## config.mk

```make
export PLATFORM = ihp-sg13g2
export DESIGN_NAME = buffer_reader
export DESIGN_NICKNAME = d
export VERILOG_FILES = /design/src/rtl/buffer_reader.sv
export SDC_FILE = /design/constraint.sdc
export NUM_CORES = 1
export LEC_CHECK = 0
export BUFFER_PORTS_ARGS = -buffer_cell sg13g2_buf_2
export CORE_MARGIN = 25
export CORE_UTILIZATION = 53
export DETAILED_ROUTE_END_ITERATION = 7
export PLACE_DENSITY = 0.84
export SETUP_SLACK_MARGIN = 0.3
export SLEW_MARGIN = 15
export SYNTH_ARGS = -nofsm -noshare
export SYNTH_HDL_FRONTEND = slang
export SYNTH_SLANG_ARGS = --single-unit
```

## constraint.sdc

```tcl
create_clock -name clk -period 1.4 [get_ports clk]
set_input_delay 0.28 -clock clk [delete_from_list [all_inputs] [get_ports clk]]
set_output_delay 0.28 -clock clk [all_outputs]
set_load 0.05 [all_outputs]
```

## src/rtl/buffer_reader.sv

```systemverilog
// buffer_reader
//   Read side of the byte-wide buffer. A start pulse supplies a base byte
//   address and a word count. The block then streams that many big-endian
//   32-bit words over a valid/ready handshake and pulses done once.
//
// Ports
//   clk       rising-edge clock
//   rst       asynchronous active-high reset
//   mem       byte array from the buffer, [7:0] mem [0:SIZE-1]
//   start     one-cycle request, honoured only while idle
//   rd_adr    base byte address (reduced mod SIZE when captured)
//   rd_cnt    number of words to emit (0 gives an immediate done)
//   rd_data   current word, mem[a] in bits [31:24]
//   rd_valid  rd_data holds a word not yet accepted
//   rd_ready  consumer accepts rd_data when rd_valid & rd_ready
//   busy      high whenever a request is in progress (including done cycle)
//   done      one-cycle pulse after the last word is accepted
module buffer_reader #(
  parameter int SIZE = 64
) (
  input  logic        clk,
  input  logic        rst,
  input  logic [7:0]  mem [0:SIZE-1],
  input  logic        start,
  input  logic [7:0]  rd_adr,
  input  logic [7:0]  rd_cnt,
  output logic [31:0] rd_data,
  output logic        rd_valid,
  input  logic        rd_ready,
  output logic        busy,
  output logic        done
);

  localparam int AW = (SIZE > 1) ? $clog2(SIZE) : 1;

  localparam logic [1:0] IDLE  = 2'd0;
  localparam logic [1:0] LOAD  = 2'd1;
  localparam logic [1:0] VALID = 2'd2;
  localparam logic [1:0] DONE  = 2'd3;

  logic [1:0]    state;
  logic [AW-1:0] adr;
  logic [7:0]    cnt;

  // Byte addresses live in 0..SIZE-1; every offset folds back into that range.
  function automatic logic [AW-1:0] wrap(input logic [8:0] v);
    logic [8:0] r;
    r = v % 9'(SIZE);
    return r[AW-1:0];
  endfunction

  // Inverse of the write-side packing: lowest address is the most significant byte.
  function automatic logic [31:0] word_at(input logic [AW-1:0] a);
    return {mem[a],
            mem[wrap(9'(a) + 9'd1)],
            mem[wrap(9'(a) + 9'd2)],
            mem[wrap(9'(a) + 9'd3)]};
  endfunction

  assign busy = (state != IDLE);
  assign done = (state == DONE);

  always_ff @(posedge clk or posedge rst) begin
    if (rst) begin
      state    <= IDLE;
      adr      <= '0;
      cnt      <= '0;
      rd_data  <= '0;
      rd_valid <= 1'b0;
    end else begin
      case (state)
        IDLE: begin
          if (start) begin
            adr   <= wrap({1'b0, rd_adr});
            cnt   <= rd_cnt;
            state <= (rd_cnt == 8'd0) ? DONE : LOAD;
          end
        end
        LOAD: begin
          rd_data  <= word_at(adr);
          rd_valid <= 1'b1;
          adr      <= wrap(9'(adr) + 9'd4);
          state    <= VALID;
        end
        VALID: begin
          // rd_data only moves on a handshake, so mem changes while stalled are invisible.
          if (rd_ready) begin
            if (cnt > 8'd1) begin
              rd_data <= word_at(adr);
              adr     <= wrap(9'(adr) + 9'd4);
              cnt     <= cnt - 8'd1;
            end else begin
              rd_valid <= 1'b0;
              cnt      <= 8'd0;
              state    <= DONE;
            end
          end
        end
        default: begin
          state <= IDLE;
        end
      endcase
    end
  end

endmodule

```

==> results of run 1 <==
[Yosys cell counts (all sizes together), types with 3 or more instances]
cell and instances:
nor3 78, and2 61, mux4 216, nor2b 23, nor4 22, xnor2 18, nand2 229, a21oi 169
nand3 79, nand3b 5, buf 309, or3 8, nor2 179, a221oi 62, or2 44, nand2b 104
o21ai 331, a21o 33, mux2 334, dfrbpq 49, or4 3, nand4 18, a22oi 132, inv 37
[cells by family after synthesis]
logic type	after synthesis	synth area share (%)
AO/OA/AOI/OAI	727	20.15
XOR/XNOR	20	0.8029
flip-flops	49	6.639
AND/OR/NAND/NOR	857	20.14
multiplexers	550	39.52
buffers and inverters	346	12.74
[timing repair]
action | 4_1_cts | 5_1_grt
pin swaps | 95 | 129
setup buffers | 66 | 117
resized for setup | 229 | 262
gates cloned | 0 | 0
endpoints found under the setup margin | 42 | 48
[area by class of cell]
cell class	instances	share of cell area (%)
Sequential cell	49	4.760
Multi-Input combinational cell	2154	59.01
Timing Repair Buffer	1563	35.30
Inverter	37	0.4367
Clock buffer	9	0.4188
Clock inverter	7	0.07516
[metal layers]
metal | routed length (um) | GRT usage, % | vias up | share of wire (%)
Metal1 | - | - | 12402 | -
Metal2 | 65550 | 48.08 | 15362 | 31
Metal3 | 76410 | 33.94 | 6269 | 36
Metal4 | 59380 | 12.18 | 1764 | 28
Metal5 | 11570 | 1.240 | - | 5.4
[flip-flops by register name (all words and copies together), names as in the netlist]
signal,flops
adr,6
cnt,8
rd_data,32
rd_valid,1
state,2
[where the power goes]
group	switching (mW)	internal, mW	total [mW]
sequential	0.443	2.93	3.37
combinational	31.2	28.1	59.3
clock	0.530	0.492	1.02
[worst reg2reg max path, stage by stage (launching register included)]
cell	delay, ns
dfrbpq_2	0.23
buf_8	0.11
buf_8	0.09
inv_4	0.06
buf_1	0.13
nor2_2	0.17
buf_8	0.14
buf_2	0.10
nand2_2	0.10
o21ai_1	0.18
or4_1	0.14
o21ai_1	0.09
a22oi_1	0.22
o21ai_1	0.18
[per-stage QoR]
step	instances	hold slack, ns	util, %	instance area [sq um]	total power, mW
6_report	3819	0.2866	75.67	50690	63.67
3_5_place_dp	3620	0.2921	68.00	45560	47.99
2_1_floorplan	2549	0.2732	-	36980	34.28
5_1_grt	3819	0.2974	75.67	50690	63.41
4_1_cts	3702	0.2537	71.49	47890	52.46
3_3_place_gp	3619	0.2749	67.99	45550	46.62
[path summary, 6_finish.rpt]
kind / to / depth (start not counted) / from / slack (ns)
worst max-delay path: rd_data[8] / 13 / adr[1] / -0.69
worst min-delay path: cnt[7] / 3 / rd_cnt[7] / 0.29
worst max register to register: rd_data[8] / 13 / adr[1] / -0.69
worst min register to register: rd_data[25] / 2 / rd_data[25] / 0.31
max in group asynchronous: rd_data[20] / 4 / rst / 0.54
min in group asynchronous: state[1] / 2 / rst / 0.39
==> summary.txt, run 1 <==
Status
  – Status: finished with violations
  – Failing checks: DRC, setup timing

Worst setup path
  – CP Class: flip-flop to flip-flop
  – Worst path bufs/invs: 6
  – Startpoint Class: flip-flop
  – Crit path cell chain: buf_8 > buf_8 > inv_4 > buf_1 > nor2_2 > buf_8 > buf_2 > nand2_2 > o21ai_1 > or4_1 > o21ai_1 > a22oi_1 > o21ai_1
  – CP arrival: 2.13 ns
  – Crit-path max cell delay: between 0.2 and 0.25 ns
  – Delay-heaviest family, CP: compound AO/OA/AOI/OAI gates
  – CP endpoint kind: flip-flop
  – WP data required: 1.44 ns
  – Worst path slowest cell: dfrbpq_2
  – Critical Path Fanout Max: 8

Final layout
  – Share of cells above drive strength 1: between 30 and 40%
  – FILL cells: 2297
  – Most frequent cells in the layout: buf_2, buf_1, o21ai_1
  – Layout Nets: between 4000 and 5000
  – Area of the multi-input gates: approximately 30000 sq um
  – Commonest non-fill, non-tap cell in the layout: buf_2
  – Register Area: roughly 2400 sq um
  – Syn-to-layout area delta: 40.19%
  – Antenna cells: 0

Floorplan
  – Core ar.: 66990 sq um
  – Tapcell Cnt: 0
  – Starting density of the core: 53.98%
  – Horiz. Die Dim: approximately 310 um
  – IO Pins: 567
  – DIE AREA: 96850 sq um
  – Die height: a little over 300 um
  – Std-Cell Rows: about 70

STA
  – Max-fanout violation count: 0
  – Final Critical Period: approximately 2.1 ns
  – Max Fclk: between 400 and 500 MHz
  – RSZ-0062 raised after global routing: yes
  – Final Skew: 0.01377 ns
  – Rel. slew slack: around 86%
  – Final period utilization: 149.5%
  – Setup WS post-layout: -0.6930 ns
  – Finish-stage setup viols: 34
  – Least-Margin Pin Slew: around 0.36 ns
  – Setup TNS: -15.70 ns
  – Fin. Hold Viols: 0
  – Max-slew violations: 0

Placed design
  – Placed wire-length estimate: 140.8 mm
  – Placer congestion estimate: 0.6767
  – Pre-CTS setup slack: -0.3661 ns
  – Port Buffers: around 560

Logic synthesis
  – Post-synthesis cell count: 2549
  – Area leader, netlist: mux4_1
  – Synth top area share: 22.76%
  – Synth Register Bits: a little under 50
  – Syn Nets: around 3100
  – Synth warnings: 1
  – Syn Area/Cell: 14.19 sq um
  – Number of distinct library cells after synthesis: 39
  – Ranking of synthesized cells by area: mux4_1, mux2_1, o21ai_1, dfrbpq_1, nand2_1
  – Ys flop type: dfrbpq_1
  – Synth Cell Area: 36160 sq um
  – Sequential element share of the synthesized area: 6.639%

Drt
  – Final ANT Viol Nets: 0
  – DR pass1 iterations: 8
  – Drt drc: about 270
  – Via count: 35797
  – DR vias/cell: around 9.4
  – Drt wl/cell: 55.75 um
  – DR iter-0 viols: 7536
  – Final WL: 212.9 mm

Clock network
  – CTS root buf: buf_8
  – Sink Count: 49
  – Clock Latency Late Sink: 0.20 ns
  – H-tree depth: 3
  – CTS Hold Buffers Added: 0
  – TritonCTS clock tree: built
  – TritonCTS Buffers: 9
  – Clock slew at reported path FFs: roughly 0.040 ns
  – Max clock buf depth: 2

Power
  – VDD IR max: 0.04300 V
  – Power Density: ~1300 nW/um^2
  – P_leak: about 1600 nW

Global route
  – Vias in the first global route: 29048
  – Maximum number of pins on one net before global-route repair: 9
  – Initial antenna violation count: 0
  – Total Routing Usage GR: 23.22%
  – Grt total ovfl: 0
  – First-pass GRT wire length: ~250 mm

Flow run
  – Max Cap Violations: 0

Min path
  – Hold Path Class: primary input to flip-flop
No activity file was read; power rests on OpenSTA's default activity.
==> run 2, diff against run 1 <==
- RECOVER_POWER: default -> 25
==> run 2 against run 1 <==
The flow still finishes with violations (DRC, setup timing). Total power about the same. Register-to-register slack about the same. Worst setup slack hardly changed. Critical path type unchanged. Largest power group unchanged.
==> summary.txt, run 2 (synthesis gave the netlist of run 1 again) <==
Status
  – Status: finished with violations
  – Failing checks: DRC, setup timing

Worst setup path
  – Worst path bufs/invs: 4 (-2)
  – WP data required: 1.47 ns (+0.03 ns)
  – Critical Path Fanout Max: 8 (unchanged)
  – Crit-path max cell delay: 0.30 ns (+0.07 ns)
  – Delay-heaviest family, CP: compound AO/OA/AOI/OAI gates
  – CP endpoint kind: flip-flop
  – Crit path cell chain: buf_8 > buf_8 > buf_16 > buf_16 > mux4_1 > o21ai_1 > mux4_1 > o21ai_1 > a221oi_1 > a21oi_1
  – CP Class: flip-flop to flip-flop
  – FF-to-FF path depth: 10 (-3)
  – WP depth: 10 (-3)
  – Worst path slowest cell: mux4_1
  – CP arrival: 2.16 ns (+0.03 ns)
  – Startpoint Class: flip-flop

Placed design
  – Port Buffers: 564 (unchanged)
  – DP Area: 45560 sq um (unchanged)
  – Placer congestion estimate: 0.6767 (unchanged)
  – Placed wire-length estimate: 140.8 mm (unchanged)

Floorplan
  – Core ar.: 66990 sq um (unchanged)
  – Starting density of the core: 53.98% (unchanged)
  – Std-Cell Rows: 68 (unchanged)
  – DIE AREA: 96850 sq um (unchanged)
  – IO Pins: 567 (unchanged)
  – Horiz. Die Dim: 311.2 um (unchanged)
  – Tapcell Cnt: 0 (unchanged)
  – Die height: 311.2 um (unchanged)

Power
  – Power Density: 1256 nW/um^2 (about the same)
  – VDD IR max: 0.04228 V (-1.7%)
  – P_leak: 1640 nW (about the same)

Drt
  – Final WL: 212.8 mm (about the same)
  – DR iter-0 viols: 7549 (+0.17%)
  – DR pass1 iterations: 8 (unchanged)
  – Drt drc: 218 (-20%)
  – Drt wl/cell: 55.71 um (about the same)
  – Via count: 35632 (-0.46%)
  – Final ANT Viol Nets: 0 (unchanged)
  – DR vias/cell: 9.330 (-0.46%)

STA
  – Final Critical Period: 2.093 ns (-0.0003840 ns)
  – Max-slew violations: 0 (unchanged)
  – Final period utilization: 149.5% (about the same)
  – RSZ-0062 raised after global routing: yes
  – Finish-stage setup viols: 33 (-2.9%)
  – Max-fanout violation count: 0 (unchanged)
  – Hold_ws: 0.2895 ns (+0.002891 ns)
  – Fin. Hold Viols: 0 (unchanged)
  – Least-Margin Pin Slew: 0.3919 ns (+0.03389 ns)
  – Max Fclk: 477.9 MHz (about the same)
  – Rel. slew slack: 84.37% (-1.4 points)
  – Setup WS post-layout: -0.6926 ns (+0.0003840 ns)
  – Final Skew: 0.01401 ns (+0.0002378 ns)

Clock network
  – Max clock buf depth: 2 (unchanged)
  – CTS Hold Buffers Added: 0 (unchanged)
  – Clock slew at reported path FFs: 0.05 ns (about the same)
  – Clock Latency Late Sink: 0.20 ns (about the same)
  – TritonCTS clock tree: built
  – TritonCTS Buffers: 9 (unchanged)
  – Sink Count: 49 (unchanged)
  – CTS root buf: buf_8
  – H-tree depth: 3 (unchanged)

Global route
  – Vias in the first global route: 29048 (unchanged)
  – GR Layer Usage Metal2: 48.08% (unchanged)
  – Grt total ovfl: 0 (unchanged)
  – First-pass GRT wire length: 250.1 mm (unchanged)
  – Maximum number of pins on one net before global-route repair: 9 (unchanged)
  – Metal3 Resource Use GR: 33.94% (unchanged)
  – Total Routing Usage GR: 23.22% (unchanged)
  – Initial antenna violation count: 0 (unchanged)
  – Top Usage Layer GRT: Metal2
  – Metal4 Usage GRT: 12.18% (unchanged)

Flow run
  – Max Cap Violations: 0 (unchanged)

Min path
  – Hold Path Class: primary input to flip-flop
  – Hold path cells: 3 (unchanged)

Final layout
  – Most frequent cells in the layout: buf_2, buf_1, o21ai_1
  – Max reg flops: 32 (unchanged)
  – Share of cells above drive strength 1: 32.36% (-0.079 points)
  – Layout Nets: 4346 (unchanged)
  – Commonest non-fill, non-tap cell in the layout: buf_2
  – FILL cells: 2301 (+0.17%)
  – Top flop regs: rd_data (32), cnt (8), adr (6)
  – Antenna cells: 0 (unchanged)
  – Post-Layout Inst Area: 50670 sq um (about the same)
  – Syn-to-layout area delta: 40.13% (about the same)
  – Reg with most FFs: rd_data
==> run 2: changes by cell type in the layout (fill, tap and decap cells not counted) <==
| cell | previous run | this run |
|---|---|---|
| buf_2 | 750 | 749 |
| buf_8 | 188 | 187 |
| inv_1 | 37 | 38 |
| inv_2 | 5 | 4 |
| buf_1 | 513 | 515 |
==> run 2: area by class of cell <==
class	count	area, sq um	area share [%]
clock buffers	9	212.3	0.4189
clock inverters	7	38.10	0.07519
inverters	37	219.5	0.4333
multi-input cells	2154	29910	59.03
flip-flops and latches	49	2413	4.762
repair buffers	1563	17880	35.28
==> run 2: layer usage <==
metal	vias up	routed length [um]
Metal5	-	11710
Metal4	1718	59390
Metal3	6209	76210
Metal2	15299	65470
Metal1	12406	-
==> run 2: power breakdown <==
group	internal, mW	switching, mW
Clock	0.492	0.534
Combinational	28.1	31.1
Sequential	2.93	0.437
Total	31.5	32.1
==> run 2: repair_timing <==
item / 4_1_cts / 5_1_grt
setup buffers: 66 / 117
gates resized for setup: 229 / 262
setup endpoints to repair: 42 / 48
pin swaps: 95 / 129
==> run 2: metrics by stage <==
step	TNS (ns)	setup WS [ns]	power, mW	cells	utilization, %
after floorplan	-0.3137	-0.05769	34.28	2549	-
after global placement	-6.782	-0.2995	46.62	3619	67.99
after detailed placement	-8.630	-0.3661	47.99	3620	68.00
after CTS	-6.085	-0.2396	52.46	3702	71.49
after global routing	-14.87	-0.5923	63.41	3819	75.64
final	-15.66	-0.6926	63.62	3819	75.64
==> run 2: tightest hold or removal path, cell delays in order <==
cell     delay, ns
buf_2         0.07
nand2_1       0.05
nand2_1       0.05
==> run 2: worst paths after layout <==
path / from / slack [ns] / to
hold reg to reg: rd_data[9] / 0.31 / rd_data[9]
setup / recovery: adr[0] / -0.69 / rd_data[10]
min in group asynchronous: rst / 0.49 / state[1]
hold / removal: rd_cnt[7] / 0.29 / cnt[7]
setup reg to reg: adr[0] / -0.69 / rd_data[10]
max in group asynchronous: rst / 0.11 / rd_data[28]
==> run 3, diff against run 2 <==
- ABC_AREA: default -> 1
- CORE_UTILIZATION: 53 -> 40
- CTS_CLUSTER_SIZE: default -> 8
- PLACE_DENSITY: 0.84 -> 0.68
==> run 3 against run 2 <==
The run ends with setup timing unresolved. Area after synthesis is 8.0% lower. Register-to-register slack better by 0.43 ns. Cell area is 7.9% lower. Die area is 18% higher. Critical endpoint is now rd_data[20].
==> summary.txt, run 3 <==
Status
  – Status: finished with violations
  – Failing checks: setup timing

Logic synthesis
  – Synth Register Bits: 49 (unchanged)
  – Area share of xor/xnor cells in the synthesized design: 0.2181% (-0.58 points)
  – Ranking of synthesized cells by area: nand2_1, nand3_1, o21ai_1, a21oi_1, dfrbpq_1
  – Post-synthesis compound-gate area fraction: 26.08% (+5.9 points)
  – Synth warnings: 1 (unchanged)
  – Ys flop type: dfrbpq_1
  – Simple-gate portion of the synthesized area: 46.42% (+26 points)
  – Dominant cell by count in the synthesized netlist: nand2_1
  – Number of distinct library cells after synthesis: 33 (-15%)
  – Synth Cell Area: 33270 sq um (-8.0%)
  – Synth top area share: 19.42% (-3.3 points)
  – Commonest cells post-synth: nand2_1, nand3_1, o21ai_1
  – Post-synthesis cell count: 3510 (+38%)
  – Area leader, netlist: nand2_1
  – Sequential element share of the synthesized area: 7.215% (+0.58 points)
  – Syn Nets: 4042 (+31%)
  – Syn Area/Cell: 9.480 sq um (-33%)
  – Main combinational cell family by area after synthesis: simple AND/OR/NAND/NOR gates
  – Mux contribution to synthesized area: 0.5454% (-39 points)

Min path
  – Hold Path Class: flip-flop to flip-flop
  – Hold path cells: 2 (-1)
  – Sink of the worst hold path: rd_data[20]
  – Min-delay src: rd_data[20]

Worst setup path
  – Reg-to-reg critical path endpoint: rd_data[20]
  – WP data required: 1.45 ns (-0.02 ns)
  – Startpoint Class: flip-flop
  – Worst path slowest cell: o21ai_1
  – FF-to-FF Start: adr[0]
  – FF-to-FF path depth: 12 (+2)
  – Cell mode on critical path: nand3_1
  – Crit-path max cell delay: 0.36 ns (+0.06 ns)
  – Crit path cell chain: buf_16 > buf_8 > buf_16 > buf_8 > o21ai_1 > nand2_1 > nand3_1 > nand3_1 > nand3_1 > nand3_1 > nand3_1 > nand2_1
  – CP endpoint kind: flip-flop
  – Critical Path Fanout Max: 8 (unchanged)
  – CP Class: flip-flop to flip-flop
  – CP arrival: 1.71 ns (-0.45 ns)
  – Reg2reg setup slack: -0.26 ns (+0.43 ns)

Global route
  – Total Routing Usage GR: 17.61% (-5.6 points)
  – First-pass GRT wire length: 223.1 mm (-11%)
  – Vias in the first global route: 27682 (-4.7%)
  – Initial antenna violation count: 0 (unchanged)
  – Maximum number of pins on one net before global-route repair: 9 (unchanged)
  – Grt total ovfl: 0 (unchanged)

Clock network
  – Max clock buf depth: 2 (unchanged)
  – CTS root buf: buf_16
  – H-tree depth: 3 (unchanged)
  – Clock slew at reported path FFs: 0.03 ns (-0.02 ns)
  – TritonCTS clock tree: built
  – TritonCTS Buffers: 9 (unchanged)
  – Sink Count: 49 (unchanged)
  – Clock Latency Late Sink: 0.17 ns (-0.03 ns)

Drt
  – Drt drc: 0 (-100%)
  – Drt wl/cell: 34.57 um (-38%)
  – Final ANT Viol Nets: 0 (unchanged)
  – Via count: 31085 (-13%)
  – Final WL: 165.1 mm (-22%)
  – DR vias/cell: 6.510 (-30%)
  – DR iter-0 viols: 3781 (-50%)
  – DR pass1 iterations: 5 (-3)

Flow run
  – Max Cap Violations: 0 (unchanged)

Final layout
  – Reg with most FFs: rd_data
  – Core Util, Final: 57.26% (-18 points)
  – Area of the multi-input gates: 24930 sq um (-17%)
  – Register Area: 2417 sq um (+0.15%)
  – Most frequent cells in the layout: nand2_1, buf_2, nand3_1
  – FILL cells: 5028 (+120%)
  – Commonest non-fill, non-tap cell in the layout: nand2_1
  – Share of cells above drive strength 1: 26.70% (-5.7 points)
  – Syn-to-layout area delta: 40.27%
  – Layout Nets: 5302 (+22%)
  – Antenna cells: 0 (unchanged)
  – Max reg flops: 32 (unchanged)
  – Finished Layout Cells: 4775 (+25%)
  – Top flop regs: rd_data (32), cnt (8), adr (6)

Power
  – Sw power: 28.84 mW (-10%)
  – Gate power share: 91.0% (-2.1 points)
  – VDD IR max: 0.03482 V (-18%)
  – Switch share: 53.56% (+3.1 points)
  – Sequential share of power: 6.2% (+0.9 points)
  – Internal power: 25.01 mW (-21%)
  – Clk pwr share: 2.8% (+1.2 points)
  – P_leak: 2471 nW (+51%)
  – Power Density: 1154 nW/um^2 (-8.1%)

Placed design
  – Placer congestion estimate: 0.6791 (+0.35%)
  – Dpl cells: 4653 (+29%)
  – Placed wire-length estimate: 143.4 mm (+1.8%)
  – Port Buffers: 564 (unchanged)

STA
  – Finish-stage setup viols: 32 (-3.0%)
  – Final Critical Period: 1.658 ns (-0.4342 ns)
  – Final period utilization: 118.5% (-31 points)
  – Max-slew violations: 0 (unchanged)
  – Max-fanout violation count: 0 (unchanged)
  – Rel. slew slack: 82.18% (-2.2 points)
  – Final Skew: 0.005498 ns (-0.008514 ns)
  – Setup WS post-layout: -0.2584 ns (+0.4342 ns)
  – RSZ-0062 raised after global routing: yes
  – Least-Margin Pin Slew: 0.4468 ns (+0.05491 ns)
  – Fin. Hold Viols: 0 (unchanged)
  – Max Fclk: 603.0 MHz (+26%)

Floorplan
  – Die height: 338.4 um (+8.7%)
  – DIE AREA: 114500 sq um (+18%)
  – IO Pins: 567 (unchanged)
  – Std-Cell Rows: 75 (+10%)
  – Starting density of the core: 40.82% (-13 points)
  – Core ar.: 81510 sq um (+22%)
  – Horiz. Die Dim: 338.4 um (+8.7%)
  – Tapcell Cnt: 0 (unchanged)
==> run 3: layout make-up <==
class                   count  share of cell area (%)
flip-flops and latches     49                   5.178
inverters                 306                   3.949
multi-input cells        2835                   53.41
clock inverters             7                 0.08163
clock buffers               9                  0.8746
repair buffers           1569                   36.51
==> run 3: critical path: cells and delay by family, from the launching register on <==
kind	cells	cell delay (ns)
simple gates	7	0.64
compound gates	1	0.36
buf+inv	4	0.33
flops	1	0.20
==> run 3: power groups by stage <==
stage          clock network [mW]  logic, mW  registers, mW
2_1_floorplan                   0       28.1           3.94
3_3_place_gp                    0       42.3           3.30
3_5_place_dp                    0       43.0           3.30
4_1_cts                      1.50       44.6           3.31
5_1_grt                      1.56       51.5           3.39
6_report                     1.50       49.0           3.34
==> run 3: cells by family (layout without fill, tap and decap cells) <==
logic type	after synthesis	after routing
DFF	49	49
AOI/OAI and AO/OA	919	919
xor gates and xnor gates	5	5
and+or+nand+nor	1901	1901
buffers and inverters	626	1891
muxes	10	10
==> run 3: repair_timing <==
action                                  4_1_cts  5_1_grt
endpoints found under the setup margin       43       43
pin swaps                                    91      145
setup buffers                                55       51
resized for setup                           136      187
hold buffers                                  0        0
==> run 3: metal layers <==
metal   wire length [um]  track usage (%)
Metal2             63310            37.03
Metal3             77390            30.94
Metal4             20740            2.375
Metal5              3619           0.7159
==> run 3: how the worst max path moves through the flow <==
stage	from	slack [ns]	endpoint
2_1_floorplan	adr[0]	0.04	rd_data[2]
6_report	adr[0]	-0.26	rd_data[20]
3_3_place_gp	adr[1]	-0.34	rd_data[22]
5_1_grt	adr[0]	-0.32	rd_data[24]
3_5_place_dp	adr[0]	-0.47	rd_data[5]
4_1_cts	adr[0]	-0.22	rd_data[13]
==> run 3: metrics by stage <==
step / power [mW] / TNS (ns) / worst slack, ns / area [sq um] / hold slack (ns)
after CTS: 49.47 / -4.816 / -0.2156 / 45180 / 0.2858
after global placement: 45.60 / -7.234 / -0.3407 / 43370 / 0.2785
after global routing: 56.48 / -7.719 / -0.3194 / 46680 / 0.2971
after floorplan: 32.08 / 0 / 0.04427 / 34160 / 0.2720
final: 53.85 / -5.716 / -0.2584 / 46680 / 0.2926
after detailed placement: 46.26 / -9.832 / -0.4703 / 43440 / 0.2834
